--- src/rtl/stall_ctrl_pkg.sv ---
// Shared pipeline package for the stall controller.
// Contents:
//   stall_state_e    - controller FSM states (RUN, MEM_WAIT)
//   MAX_WAIT_DEFAULT - default consecutive MEM_WAIT cycles before an SRAM timeout
//   CNT_W_DEFAULT    - default width of the performance counters
//   wait_cnt_width() - bits needed for a wait counter that counts 0 .. max_wait-1
package stall_ctrl_pkg;

    typedef enum logic [0:0] {
        RUN      = 1'b0,
        MEM_WAIT = 1'b1
    } stall_state_e;

    localparam int unsigned MAX_WAIT_DEFAULT = 15;
    localparam int unsigned CNT_W_DEFAULT    = 16;

    // The wait counter never holds MAX_WAIT itself: the timeout fires while it
    // still reads MAX_WAIT-1, so $clog2(max_wait) bits are enough.
    function automatic int unsigned wait_cnt_width(input int unsigned max_wait);
        return (max_wait <= 2) ? 1 : $clog2(max_wait);
    endfunction

endpackage

--- src/rtl/stall_ctrl_sat_counter.sv ---
// Saturating up-counter used for the stall controller performance counters.
// Ports:
//   clk   - clock, rising edge
//   clear - synchronous clear, has priority over inc
//   inc   - add one this cycle, unless already at the all-ones maximum
//   count - current count value
module sat_counter #(
    parameter int unsigned WIDTH = 16
) (
    input  logic             clk,
    input  logic             clear,
    input  logic             inc,
    output logic [WIDTH-1:0] count
);

    always_ff @(posedge clk) begin
        if (clear) begin
            count <= '0;
        end else if (inc && (count != {WIDTH{1'b1}})) begin
            count <= count + WIDTH'(1);
        end
    end

endmodule

--- src/rtl/stall_ctrl.sv ---
// Pipeline stall/flush controller.
// Arbitrates memory stalls, taken-branch flushes and data-hazard stalls, and
// keeps sticky SRAM-timeout status plus two saturating performance counters.
// Ports:
//   clk, rst          - clock and synchronous active-high reset
//   hazard            - data-hazard request from ID
//   branch_taken_EXE  - branch resolved taken in EXE
//   mem_req_MEM       - MEM stage needs SRAM this cycle
//   sram_ready        - SRAM access complete
//   freeze_PC         - hold PC
//   freeze_IF_ID      - hold IF/ID
//   flush_IF_ID       - clear IF/ID to NOP
//   bubble_ID_EXE     - load NOP into ID/EXE
//   freeze_all        - hold ID/EXE, EXE/MEM, MEM/WB
//   timeout_err       - sticky SRAM timeout flag
//   stall_cycles      - saturating count of cycles with freeze_PC or freeze_all
//   flush_count       - saturating count of cycles with flush_IF_ID
module stall_ctrl
    import stall_ctrl_pkg::*;
#(
    parameter int unsigned MAX_WAIT = MAX_WAIT_DEFAULT,
    parameter int unsigned CNT_W    = CNT_W_DEFAULT
) (
    input  logic             clk,
    input  logic             rst,
    input  logic             hazard,
    input  logic             branch_taken_EXE,
    input  logic             mem_req_MEM,
    input  logic             sram_ready,
    output logic             freeze_PC,
    output logic             freeze_IF_ID,
    output logic             flush_IF_ID,
    output logic             bubble_ID_EXE,
    output logic             freeze_all,
    output logic             timeout_err,
    output logic [CNT_W-1:0] stall_cycles,
    output logic [CNT_W-1:0] flush_count
);

    localparam int unsigned     WAIT_W    = wait_cnt_width(MAX_WAIT);
    localparam logic [WAIT_W-1:0] WAIT_LAST = WAIT_W'(MAX_WAIT - 1);

    stall_state_e      state_q;
    logic [WAIT_W-1:0] wait_cnt_q;
    logic              timeout_q;
    logic              mem_stall;

    // Control outputs: memory stall first, then branch flush, then hazard stall.
    always_comb begin
        mem_stall = 1'b0;
        case (state_q)
            RUN:      mem_stall = mem_req_MEM && !sram_ready;
            MEM_WAIT: mem_stall = !sram_ready;
            default:  mem_stall = 1'b0;
        endcase

        freeze_all    = mem_stall;
        freeze_PC     = mem_stall || (!branch_taken_EXE && hazard);
        freeze_IF_ID  = mem_stall || (!branch_taken_EXE && hazard);
        flush_IF_ID   = !mem_stall && branch_taken_EXE;
        bubble_ID_EXE = !mem_stall && (branch_taken_EXE || hazard);
    end

    always_ff @(posedge clk) begin
        if (rst) begin
            state_q    <= RUN;
            wait_cnt_q <= '0;
            timeout_q  <= 1'b0;
        end else begin
            case (state_q)
                RUN: begin
                    wait_cnt_q <= '0;
                    if (mem_req_MEM && !sram_ready) begin
                        state_q <= MEM_WAIT;
                    end
                end
                MEM_WAIT: begin
                    if (sram_ready) begin
                        state_q    <= RUN;
                        wait_cnt_q <= '0;
                    end else if (wait_cnt_q == WAIT_LAST) begin
                        // MAX_WAIT-th consecutive wait cycle without ready: give up.
                        state_q    <= RUN;
                        wait_cnt_q <= '0;
                        timeout_q  <= 1'b1;
                    end else begin
                        wait_cnt_q <= wait_cnt_q + WAIT_W'(1);
                    end
                end
                default: begin
                    state_q    <= RUN;
                    wait_cnt_q <= '0;
                end
            endcase
        end
    end

    assign timeout_err = timeout_q;

    sat_counter #(
        .WIDTH (CNT_W)
    ) u_stall_cnt (
        .clk   (clk),
        .clear (rst),
        .inc   (freeze_PC || freeze_all),
        .count (stall_cycles)
    );

    sat_counter #(
        .WIDTH (CNT_W)
    ) u_flush_cnt (
        .clk   (clk),
        .clear (rst),
        .inc   (flush_IF_ID),
        .count (flush_count)
    );

endmodule

--- config.mk ---
export PLATFORM = ihp-sg13g2
export DESIGN_NAME = stall_ctrl
export DESIGN_NICKNAME = d
export VERILOG_FILES = /design/src/rtl/stall_ctrl_pkg.sv /design/src/rtl/stall_ctrl_sat_counter.sv /design/src/rtl/stall_ctrl.sv
export SDC_FILE = /design/constraint.sdc
export NUM_CORES = 1
export LEC_CHECK = 0
export ABC_AREA = 1
export BUFFER_PORTS_ARGS = -buffer_cell sg13g2_buf_2
export CORE_UTILIZATION = 60
export DETAILED_ROUTE_END_ITERATION = 10
export GPL_TIMING_DRIVEN = 0
export PLACE_DENSITY = 0.87
export SLEW_MARGIN = 10
export SYNTH_ARGS = -nofsm -noshare
export SYNTH_HDL_FRONTEND = slang
export SYNTH_HIERARCHICAL = 1
export SYNTH_SLANG_ARGS = --single-unit
--- constraint.sdc ---
create_clock -name clk -period 3.8 [get_ports clk]
set_clock_uncertainty 0.2 [all_clocks]
set_input_delay 0.76 -clock clk [delete_from_list [all_inputs] [get_ports clk]]
set_output_delay 0.76 -clock clk [all_outputs]
set_load 0.05 [all_outputs]
-- Yosys cells after proc, flatten, opt, wreduce, memory -nomap -nowiden
Index checks and enable logic that the tools add are counted.
- eq/ne operators: 3
- divide/modulo/power cells: 0
- bitwise operators: 2
- $lt $le $gt $ge: 0
- $mul: 0
- shift operators: 0
- $add $sub $neg: 3
- mux-type cells: 8
- reductions and logical operators: 13
- operators with widths (kind ; number):
    16-bit by 1-bit adder with 16-bit output (second input constant) ; 2
    16-bit inequality test (second input constant) ; 2
    4-bit 2-to-1 mux ; 2
    4-bit case mux with 2 select lines ; 1
    1-bit logical AND ; 6
    4-bit by 1-bit adder with 4-bit output (second input constant) ; 1
    4-bit == test (second input constant) ; 1
    1-bit case mux with 2 select lines ; 2
    1-bit logical NOT ; 3
    1-bit logical OR ; 3
    1-bit 2-to-1 mux ; 3
    3-bit AND reduction ; 1
    1-bit inverter ; 2
- bits of input ports: 6
- word-level logic and storage cells: 34
- memories: 0
- bits in latches: 0
- bits in writable memories: 0
- output and inout port bits: 38
- bits in registers: 38
- bits in read-only memories: 0

-- Depth between registers and ports, before layout
Gate-level depths: netlist (run 1).
- depth after elaboration: 6
- depth in mapped cells: 12
- gate-level depth less buffers: 11

-- Hierarchy
Netlist (run 1), hierarchy kept.
- modules (own cells, without submodules) (module ; times used ; cells an instance ; sequential area each (um^2) ; area an instance (um^2)):
    sat_counter ; 2 ; 116 ; 783.8 ; 1654.7
    stall_ctrl ; 1 ; 44 ; 293.9 ; 611.5

-- Worst setup path before layout (run 1)
OpenSTA, ideal clock, no wires.
- kind: input-to-output
- start point: input port mem_req_MEM
- end point: output port freeze_PC
- required time: 2.840 ns
- slack: 1.226 ns
- path buffers: 1
- stages on the path: 4
- data arrival time: 1.614 ns
- path through: inv_1 a21oi_2 a21o_1 buf_1
- cells in the longest elaborated chain, start to end: 3
- RTL lines (item ; RTL line ; text):
    from (decl) ; stall_ctrl.sv:28 ; input logic mem_req_MEM,
    1-bit logical AND ; stall_ctrl.sv:52 ; RUN: mem_stall = mem_req_MEM && !sram_ready;
    1-bit case mux with 2 select lines ; stall_ctrl.sv:51 ; case (state_q)
    via freeze_all ; stall_ctrl.sv:34 ; output logic freeze_all,
    1-bit logical OR ; - ;
    to (decl) ; stall_ctrl.sv:30 ; output logic freeze_PC,
The timed path passes the listed nets, and every way through them passes these cells.

-- Worst setup path in the final report (run 1)
- start point: input port mem_req_MEM
- end point: output port flush_IF_ID
- cells in the longest elaborated chain, start to end: 4
- RTL lines (item ; RTL line ; text):
    1-bit logical AND ; stall_ctrl.sv:52 ;
    1-bit case mux with 2 select lines ; stall_ctrl.sv:51 ;
    1-bit logical NOT ; stall_ctrl.sv:60 ; flush_IF_ID = !mem_stall && branch_taken_EXE;
    1-bit logical AND ; stall_ctrl.sv:60 ;
    to (decl) ; stall_ctrl.sv:32 ; output logic flush_IF_ID,
No other way between the ends.

==> impl_metrics.toml, run 1 <==
[setup_path]
end_kind = "output port"
cpPeakStageDelay_ns = 0.24
critPathRequiredTime_ns = 2.84
arrival_ns = 1.41
critPathKind = "in -> out"
crit_path_top_delay_cell = "nor2_1"
cp-start-kind = "primary input"
cp_top_family = "buffers and inverters"
critPathMaxFanout = 5
cp_cell_sequence = "buf_2 -> inv_1 -> a21oi_2 -> nor2_1 -> buf_2"
worst-path-buf-inv = 3
crit_top_cell = "buf_2"

[clocking]
cts_buffers = 9
htree_levels = 3
cts_hold_buf = 0
cts_resized = 0
clock_latency_ns = 0.23
postCtsSetupBuffers = 0
cts_tree = "built"
cts_root_buf = "buf_4"
clk_path_buf_depth = 2
clock_sinks = 38
clk_pin_slew_worst_paths_ns = 0.04

[grt]
grt_pass1_vias = 1954
gr-total-overflow = 0
gr-usage-all-layers_pct = 7.717
grt_max_degree = 9
grt_pass1_wl_um = 11760
antenna_found_initial = 0

[synth]
synth-xor-area-share_pct = 2.962
ys_types = 24
postSynthCellCount = 276
yosys_warnings = 5
synth_seq_cells = 38
avgSynthCellArea_um2 = 14.21
synth_compound_area_share_pct = 8.329
yosysSeqAreaShare_pct = 47.48
yosys_most_used_dff = "dfrbpq_1"
synthMuxAreaShare_pct = 0
synth_comb_area_leader = "simple AND/OR/NAND/NOR gates"
synth_area_um2 = 3921
yosys.area_share.simple_pct = 31.51

[drt]
drc = 0
routed_wl_um = 6980
viasPerCell = 5.189
via_count = 1951
avgRoutedWirePerCell_um = 18.56
drt_iter0_markers = 110
ant_nets = 0
firstDrtPassIters = 4

[sta]
fmax_ghz = 0.4216
max_slew_margin_pct = 89.09
setup_viol = 0
drv_fanout = 0
worst_pin_slew_ns = 0.2736
tns_ns = 0
period_share_pct = 62.42
period_minus_slack_ns = 2.372
rsz0062_at_grt = "no"
final_hold_viol_count = 0
maxSlewViolCount = 0

[cells_and_area]
multi_input_area_um2 = 1678
drive_above_1_share_pct = 20.21
seqCellArea_um2 = 1862
final_cells = 376
fin_util_pct = 75.22
fill_cells = 325
nNetsFinal = 382
syn_to_final_growth_pct = 22.07
diodes = 0

[place]
numPlacedInstances = 365
place.gp.congestion = 0.4922
dp_hpwl_um = 5687
port-buffer-count = 43

[worst_hold_path]
min_path_type = "reg -> reg"

[floorplanning]
rows = 21
die_w_um = 115.8
die_h_um = 115.8
die-area_um2 = 13420
core_area_um2 = 6363
well_tap_count = 0
start_util_pct = 61.62
io_pins = 44

[pwr]
pwr-share-seq_pct = 69.3
p_int_w = 0.0006557
cellLeakagePower_nw = 116.2
combPwrFrac_pct = 8.2
p_sw_share_pct = 17.69
pwr-share-clk_pct = 22.4
switchingPower_w = 0.0001409
p_per_area_nw_per_um2 = 166.4
vdd_ir_drop_max_mv = 3.318

[run_status]
status = "completed"

[flow_run]
cap_violations = 0
final timing paths:
path / start / end / slack [ns] / depth (start not counted)
max reg2reg: u_stall_cnt/count[0] / u_stall_cnt/count[8] / 1.78 / 13
max: mem_req_MEM / flush_IF_ID / 1.43 / 5
min reg2reg: timeout_err / timeout_err / 0.10 / 2
min: timeout_err / timeout_err / 0.10 / 2
power groups by stage:
stage               clock network (W)  registers, W  logic [W]
global route                 0.000199      0.000552  0.0000724
global placement                    0      0.000559  0.0000606
finish                       0.000179      0.000552  0.0000657
CTS                          0.000185      0.000552  0.0000657
floorplan                           0      0.000568  0.0000350
detailed placement                  0      0.000559  0.0000656
layout make-up:
class | instances | area share (%)
sequential | 38 | 38.89
clock buffer | 9 | 2.729
buffer | 7 | 2.729
clock inverter | 2 | 0.2274
multi-input combinational | 188 | 35.06
inverter | 40 | 4.776
tie | 38 | 5.762
timing repair buffer | 54 | 9.818
cell usage after synthesis, types with 2 or more instances:
| cell | n | area [um^2] |
|---|---|---|
| nor2b_1 | 6 | 54.43 |
| nor4_1 | 2 | 21.77 |
| tiehi | 3 | 21.77 |
| dfrbpq_1 | 38 | 1862 |
| nand3_1 | 25 | 226.8 |
| nor3_2 | 7 | 114.3 |
| nor3_1 | 6 | 54.43 |
| buf_4 | 2 | 29.03 |
| nand2_1 | 55 | 399.2 |
| a21oi_1 | 32 | 290.3 |
| nand2b_1 | 6 | 54.43 |
| xnor2_1 | 8 | 116.1 |
| nand2_2 | 6 | 65.32 |
| nand4_1 | 2 | 21.77 |
| inv_2 | 3 | 21.77 |
| buf_8 | 4 | 94.35 |
| nor2_1 | 29 | 210.5 |
| inv_1 | 36 | 196.0 |
cells by family after synthesis:
logic type,after synthesis
simple gates,145
compound gates,35
other cells,3
flops,38
buf+inv,47
xor+xnor,8
metrics by stage:
step                total power (W)  instance area (um^2)  hold slack [ns]  setup slack [ns]
floorplan                 0.0006029                  4175          0.08355             1.226
global placement          0.0006194                  4565          0.08219             1.423
detailed placement        0.0006245                  4645          0.09016             1.418
CTS                       0.0008027                  4786           0.1029             1.414
global route              0.0008242                  4786           0.1289             1.334
finish                    0.0007967                  4786           0.1015             1.428
sequential cells by signal, summed over array words and instances, names as in the netlist:
name	flops
state_q	1
u_stall_cnt/count	16
u_flush_cnt/count	16
wait_cnt_q	4
timeout_err	1
layer usage:
| metal | wire length (um) | part of all wire [%] | vias up | GRT usage (%) |
|---|---|---|---|---|
| Metal1 | - | - | 1066 | - |
| Metal2 | 3846 | 55 | 819 | 21.43 |
| Metal3 | 2803 | 40 | 66 | 10.86 |
| Metal4 | 330 | 4.7 | 0 | 0 |
| Metal5 | 0 | 0 | - | 0 |
worst register-to-register path: cells and delay by family (launching register included):
family / cells / stage delay [ns]
DFF: 1 / 0.23
buffers and inverters: 3 / 0.33
and+or+nand+nor: 10 / 1.12
layout by cell type (no fill, tap or decap), drive strengths merged:
| cell type | count |
|---|---|
| a21o | 1 |
| a21oi | 33 |
| buf | 70 |
| dfrbpq | 38 |
| inv | 42 |
| nand2 | 61 |
| nand2b | 6 |
| nand3 | 25 |
| nand3b | 1 |
| nand4 | 2 |
| nor2 | 29 |
| nor2b | 6 |
| nor3 | 13 |
| nor4 | 2 |
| o21ai | 1 |
| tiehi | 38 |
| xnor2 | 8 |
Power figures use the tool's default switching activity.
==> inputs of run 2 (changes only) <==
--- a/config.mk
+++ b/config.mk
@@ -5,12 +5,12 @@
 export SDC_FILE = /design/constraint.sdc
 export NUM_CORES = 1
 export LEC_CHECK = 0
-export ABC_AREA = 1
+export ABC_AREA = 0
 export BUFFER_PORTS_ARGS = -buffer_cell sg13g2_buf_2
-export CORE_UTILIZATION = 60
+export CORE_UTILIZATION = 55
 export DETAILED_ROUTE_END_ITERATION = 10
 export GPL_TIMING_DRIVEN = 0
-export PLACE_DENSITY = 0.87
+export PLACE_DENSITY = 0.81
 export SLEW_MARGIN = 10
 export SYNTH_ARGS = -nofsm -noshare
 export SYNTH_HDL_FRONTEND = slang
==> constraint.sdc (replaced) <==
create_clock -name clk -period 2.2 [get_ports clk]
set_clock_uncertainty 0.2 [all_clocks]
set_input_delay 0.44 -clock clk [delete_from_list [all_inputs] [get_ports clk]]
set_output_delay 0.44 -clock clk [all_outputs]
set_load 0.05 [all_outputs]
==> run 2 against run 1 <==
- flip-flop and latch count did not move
- clock power rose by 69%
- setup slack got worse by 1.0 ns
- combinational power rose by 3%
- cell area fell by 5.8%
- register-to-register slack got worse by 1.2 ns
==> impl_metrics.toml, run 2 <==
[run_status]
status = "completed"

[drt]
viasPerCell = 5.827
ant_nets = 0
drc = 0
firstDrtPassIters = 4
drt-metal2-wl_um = 3773
drt_iter0_markers = 76
wl_metal3_um = 2759
avgRoutedWirePerCell_um = 21.00
routed_wl_um = 6677
wl_metal4_um = 144
via_count = 1853

[grt]
grt_use_metal2_pct = 19.53
grt_max_degree = 9
use_metal3_pct = 9.948
gr-usage-all-layers_pct = 7.051
gr-total-overflow = 0
use_metal4_pct = 0
grt_pass1_wl_um = 10890
top_usage_layer = "Metal2"
antenna_found_initial = 0
grt_pass1_vias = 1870

[sta]
final_hold_viol_count = 0
max_slew_margin_pct = 86.26
setup_viol = 0
rsz0062_at_grt = "no"
period_share_pct = 81.08
drv_fanout = 0
maxSlewViolCount = 0
period_minus_slack_ns = 1.784
tns_ns = 0
fmax_ghz = 0.5606
worst_pin_slew_ns = 0.3446

[cells_and_area]
drive_above_1_share_pct = 20.44
final_cell_mix = "buf_2 (43), dfrbpq_1 (38), tiehi (38), a21oi_1 (26), o21ai_1 (22)"
diodes = 0
syn_to_final_growth_pct = 21.81
final_common_cell = "buf_2"
fill_cells = 346
fin_util_pct = 69.61
nNetsFinal = 324
reg_top3 = "u_flush_cnt/count (16), u_stall_cnt/count (16), wait_cnt_q (4)"

[clocking]
clock_sinks = 38
clk_path_buf_depth = 2
cts_resized = 0
clk_pin_slew_worst_paths_ns = 0.04
postCtsSetupBuffers = 0
cts_hold_buf = 0
cts_tree = "built"
cts_buffers = 9
clock_latency_ns = 0.22
htree_levels = 3
cts_root_buf = "buf_4"

[floorplanning]
die_w_um = 117.0
io_pins = 44
well_tap_count = 0
start_util_pct = 57.14
rows = 21
die-area_um2 = 13700
core_area_um2 = 6477
die_h_um = 117.0

[pwr]
p_int_w = 0.001110
p_sw_share_pct = 15.70
vdd_ir_drop_max_mv = 6.623
pwr-share-seq_pct = 72.0
combPwrFrac_pct = 5.1
p_per_area_nw_per_um2 = 292.1
switchingPower_w = 0.0002068
pwr-share-clk_pct = 22.9
cellLeakagePower_nw = 136.7

[synth]
synth_area_um2 = 3701
post-synth-top-count-cell = "dfrbpq_1"
synthTopCellsByCount = "dfrbpq_1 (38), a21oi_1 (26), o21ai_1 (22), nor2_1 (17), nand3_1 (14)"
postSynthCellCount = 226
yosys_warnings = 5
yosysSeqAreaShare_pct = 50.29
yosys.area.top_type = "dfrbpq_1"
ys_types = 27
avgSynthCellArea_um2 = 16.38
yosys-top-cells-area = "dfrbpq_1 (50%), a21oi_1 (6.4%), o21ai_1 (5.4%)"
synth_top_area_share_pct = 50.29
yosys_most_used_dff = "dfrbpq_1"
synth_seq_cells = 38

[place]
dp_hpwl_um = 5189
port-buffer-count = 43
place.gp.congestion = 0.4631

[setup_path]
worst-path-buf-inv = 2
cp.depth = 5
cp-start-kind = "primary input"
critPathKind = "in -> out"
arrival_ns = 1.14
r2r.worst_path.cells = 7
critPathMaxFanout = 6
crit_path_top_delay_cell = "nor2b_1"
critPathRequiredTime_ns = 1.56
cp_cell_sequence = "buf_2 -> nor2_1 -> nor2_1 -> nor2b_1 -> buf_2"
end_kind = "output port"
cp_top_family = "simple AND/OR/NAND/NOR gates"
cpPeakStageDelay_ns = 0.23

[worst_hold_path]
whs_path_depth = 2
min_path_type = "reg -> reg"

[flow_run]
cap_violations = 0
[run 2: metal layers]
| layer | vias up | part of all wire [%] |
|---|---|---|
| Metal5 | - | 0 |
| Metal3 | 39 | 41 |
| Metal4 | 0 | 2.2 |
| Metal1 | 986 | - |
| Metal2 | 828 | 57 |
[run 2: power by group through the flow]
| stage | Clock, W | Combinational, W | Sequential (W) |
|---|---|---|---|
| 6_report | 0.000302 | 0.0000675 | 0.000948 |
| 5_1_grt | 0.000336 | 0.0000742 | 0.000948 |
| 4_1_cts | 0.000312 | 0.0000671 | 0.000948 |
| 3_5_place_dp | 0 | 0.0000669 | 0.000959 |
| 3_3_place_gp | 0 | 0.0000650 | 0.000959 |
| 2_1_floorplan | 0 | 0.0000354 | 0.000967 |
[run 2: final cells by class]
class	count	area, um^2	share of cell area [%]
Tie cell	38	275.8	6.117
Clock inverter	2	10.89	0.2414
Inverter	13	70.76	1.569
Multi-Input combinational cell	169	1725	38.27
Clock buffer	9	130.6	2.897
Buffer	3	21.77	0.4829
Timing Repair Buffer	46	411.9	9.135
Sequential cell	38	1862	41.29
[run 2: kinds of logic after synthesis]
kind of cell,count (synthesis),share of synthesized area (%)
AO/OA/AOI/OAI,50,12.45
XOR/XNOR,2,0.7843
buffers and inverters,16,2.500
flip-flops,38,50.29
multiplexers,6,2.941
other,3,0.5882
AND/OR/NAND/NOR,111,30.44
[run 2: worst reg2reg max path, stage delays in order, from the launching register on]
cell and delay, ns:
dfrbpq_1 0.20, nor2_1 0.12, nor2_1 0.10, nor2b_1 0.23, nand2_1 0.19, nor3_2 0.19
nand3b_1 0.16, mux2_1 0.16
[run 2: stage by stage]
stage / hold WS [ns] / power [W] / setup WS [ns] / cell area (um^2) / std cells
CTS: 0.1039 / 0.001326 / 0.4029 / 4509 / 318
global placement: 0.08420 / 0.001024 / 0.2602 / 4345 / 304
detailed placement: 0.09018 / 0.001026 / 0.2662 / 4367 / 307
finish: 0.1062 / 0.001317 / 0.4161 / 4509 / 318
global route: 0.1193 / 0.001358 / 0.3256 / 4509 / 318
floorplan: 0.07117 / 0.001002 / 0.02009 / 3955 / 261
[run 2: final timing paths]
path | from | endpoint | slack, ns
min | wait_cnt_q[3] | wait_cnt_q[3] | 0.11
max | mem_req_MEM | flush_IF_ID | 0.42
min reg2reg | wait_cnt_q[3] | wait_cnt_q[3] | 0.11
max reg2reg | state_q | u_flush_cnt/count[9] | 0.54
==> inputs of run 3 (changes only) <==
--- a/config.mk
+++ b/config.mk
@@ -5,12 +5,12 @@
 export SDC_FILE = /design/constraint.sdc
 export NUM_CORES = 1
 export LEC_CHECK = 0
-export ABC_AREA = 0
+export ABC_AREA = 1
 export BUFFER_PORTS_ARGS = -buffer_cell sg13g2_buf_2
-export CORE_UTILIZATION = 55
+export CORE_UTILIZATION = 56
 export DETAILED_ROUTE_END_ITERATION = 10
 export GPL_TIMING_DRIVEN = 0
-export PLACE_DENSITY = 0.81
+export PLACE_DENSITY = 0.82
 export SLEW_MARGIN = 10
 export SYNTH_ARGS = -nofsm -noshare
 export SYNTH_HDL_FRONTEND = slang
==> constraint.sdc (replaced) <==
create_clock -name clk -period 1.7 [get_ports clk]
set_clock_uncertainty 0.2 [all_clocks]
set_input_delay 0.34 -clock clk [delete_from_list [all_inputs] [get_ports clk]]
set_output_delay 0.34 -clock clk [all_outputs]
set_load 0.05 [all_outputs]
==> run 3 against run 2 <==
- via count increased by 33%
- first-iteration DRC count increased by 83%
- cell count increased by 39%
- the run now ends with negative setup slack unresolved
- sequential share of layout area decreased by 8.5 points
- hold slack got worse by 0.0047 ns
- clock power increased by 51%
- critical endpoint is now u_flush_cnt/count[6]
- setup slack got worse by 0.57 ns
==> impl_metrics.toml, run 3 (same netlist as run 1, synthesis figures left out) <==
[grt]
grt_max_degree = 9
gr-usage-all-layers_pct = 8.953
grt_pass1_vias = 2253
gr-total-overflow = 0
grt_pass1_wl_um = 14010
antenna_found_initial = 0

[clocking]
clk_pin_slew_worst_paths_ns = 0.05
cts_tree = "built"
clock_sinks = 38
clk_path_buf_depth = 2
cts_hold_buf = 0
htree_levels = 3
cts_buffers = 9
cts_root_buf = "buf_4"
clock_latency_ns = 0.23

[floorplanning]
core_area_um2 = 6592
rows = 21
die-area_um2 = 14080
die_w_um = 118.7
io_pins = 44
die_h_um = 118.7
well_tap_count = 0
start_util_pct = 59.48

[setup_path]
cp-start-kind = "flop"
end_kind = "flop"
critPathRequiredTime_ns = 1.61
critPathKind = "reg -> reg"
r2r.worst_path.cells = 13
rr_endpoint = "u_flush_cnt/count[6]"
critPathMaxFanout = 4
reg2reg_from = "u_flush_cnt/count[1]"
arrival_ns = 1.76
regToRegSetupSlack_ns = -0.15

[sta]
final_hold_viol_count = 0
period_share_pct = 108.8
worst_pin_slew_ns = 0.2686
rsz0062_at_grt = "yes"
setup_viol = 29
setup_ws_ns = -0.1504
max_slew_margin_pct = 89.29
drv_fanout = 0
fmax_ghz = 0.5404
period_minus_slack_ns = 1.850
maxSlewViolCount = 0

[drt]
avgRoutedWirePerCell_um = 22.54
wl_metal3_um = 3557
ant_nets = 0
drt-metal2-wl_um = 5378
viasPerCell = 5.583
via_count = 2462
drc = 0
routed_wl_um = 9942
firstDrtPassIters = 4
wl_metal4_um = 997
drt_iter0_markers = 139

[pwr]
vdd_ir_drop_max_mv = 2.812
cellLeakagePower_nw = 102.9
p_per_area_nw_per_um2 = 326.8
total_power_w = 0.001870

[cells_and_area]
final_area_um2 = 5723
fin_util_pct = 86.82
diodes = 0
final_common_cell = "buf_1"
drive_above_1_share_pct = 34.47
nNetsFinal = 442
final_cells = 441
final_cell_mix = "buf_1 (63), buf_2 (48), tiehi (38), inv_1 (34), nand2_1 (33)"
reg_top3 = "u_flush_cnt/count (16), u_stall_cnt/count (16), wait_cnt_q (4)"
syn_to_final_growth_pct = 45.95

[worst_hold_path]
min_path_type = "in -> reg"
min_to = "state_q"
whs_path_depth = 3
min_from = "mem_req_MEM"

[place]
port-buffer-count = 43
numPlacedInstances = 365
place.gp.congestion = 0.4848
dp_hpwl_um = 5544
place_area_um2 = 4665

[flow_run]
cap_violations = 0

[run_status]
violations = "negative setup slack"
status = "finished with violations"
run 3: changes by cell type in the layout (fill, tap and decap cells not counted), moves of 11 or more:
cell     change
nand2_2     +24
a21oi_2     +12
nand3_1     +11
inv_1       +19
buf_1       +57
o21ai_1     -21
nand2_1     +23
run 3: worst max-delay path by stage:
stage / endpoint / depth (start not counted) / slack, ns / from
after floorplan: u_flush_cnt/count[6] / 8 / -0.001 / mem_req_MEM
after global placement: u_flush_cnt/count[12] / 11 / -0.06 / u_flush_cnt/count[0]
after detailed placement: u_flush_cnt/count[4] / 13 / -0.23 / u_flush_cnt/count[0]
after CTS: u_stall_cnt/count[4] / 13 / -0.06 / u_stall_cnt/count[1]
after global routing: u_flush_cnt/count[6] / 13 / -0.25 / u_flush_cnt/count[1]
final: u_flush_cnt/count[6] / 13 / -0.15 / u_flush_cnt/count[1]
run 3: critical path: stages (launching register included):
cell and delay [ns]:
dfrbpq_2 0.20, nand2_2 0.07, nor3_2 0.09, nand4_1 0.15
nor3_2 0.13, nand3_1 0.15, nor3_2 0.13, nand3_1 0.12
buf_4 0.12, buf_8 0.08, buf_16 0.07, nand3_1 0.06
nand2_1 0.08, nor2_1 0.08
run 3: per-stage QoR:
stage                     worst slack [ns]  hold slack, ns   TNS (ns)
after floorplan                  -0.001188         0.08355  -0.001188
after global placement            -0.06021         0.08390    -0.7381
after detailed placement           -0.2257         0.09083     -3.910
after CTS                         -0.05985         0.09427    -0.6125
after global routing               -0.2477         0.08326     -5.660
final                              -0.1504          0.1015     -2.674
run 3: layer usage:
metal,share of wire (%),track usage [%],vias up
Metal4,10,0.4044,2
Metal5,0.091,0,-
Metal3,36,11.79,155
Metal2,54,25.41,1103
Metal1,-,-,1202
run 3: repair_timing:
action                                  CTS  global route
resized for setup                        39            45
pin swaps                                24            26
setup buffers                            53            17
endpoints found under the setup margin   31            32
run 3: cell type report:
| type | instances | area (um^2) |
|---|---|---|
| Buffer | 7 | 130.6 |
| Timing Repair Buffer | 114 | 1127 |
| Fill cell | 208 | 869.1 |
| Clock inverter | 2 | 10.89 |
| Tie cell | 38 | 275.8 |
| Sequential cell | 38 | 1876 |
| Inverter | 40 | 235.9 |
| Clock buffer | 14 | 166.9 |
| Multi-Input combinational cell | 188 | 1900 |
run 3: power by group:
part	internal (W)	switching [W]	total, W
Combinational	0.0000561	0.000123	0.000179
Sequential	0.00123	0.00000775	0.00124
Clock	0.000231	0.000225	0.000456
Total	0.00151	0.000356	0.00187
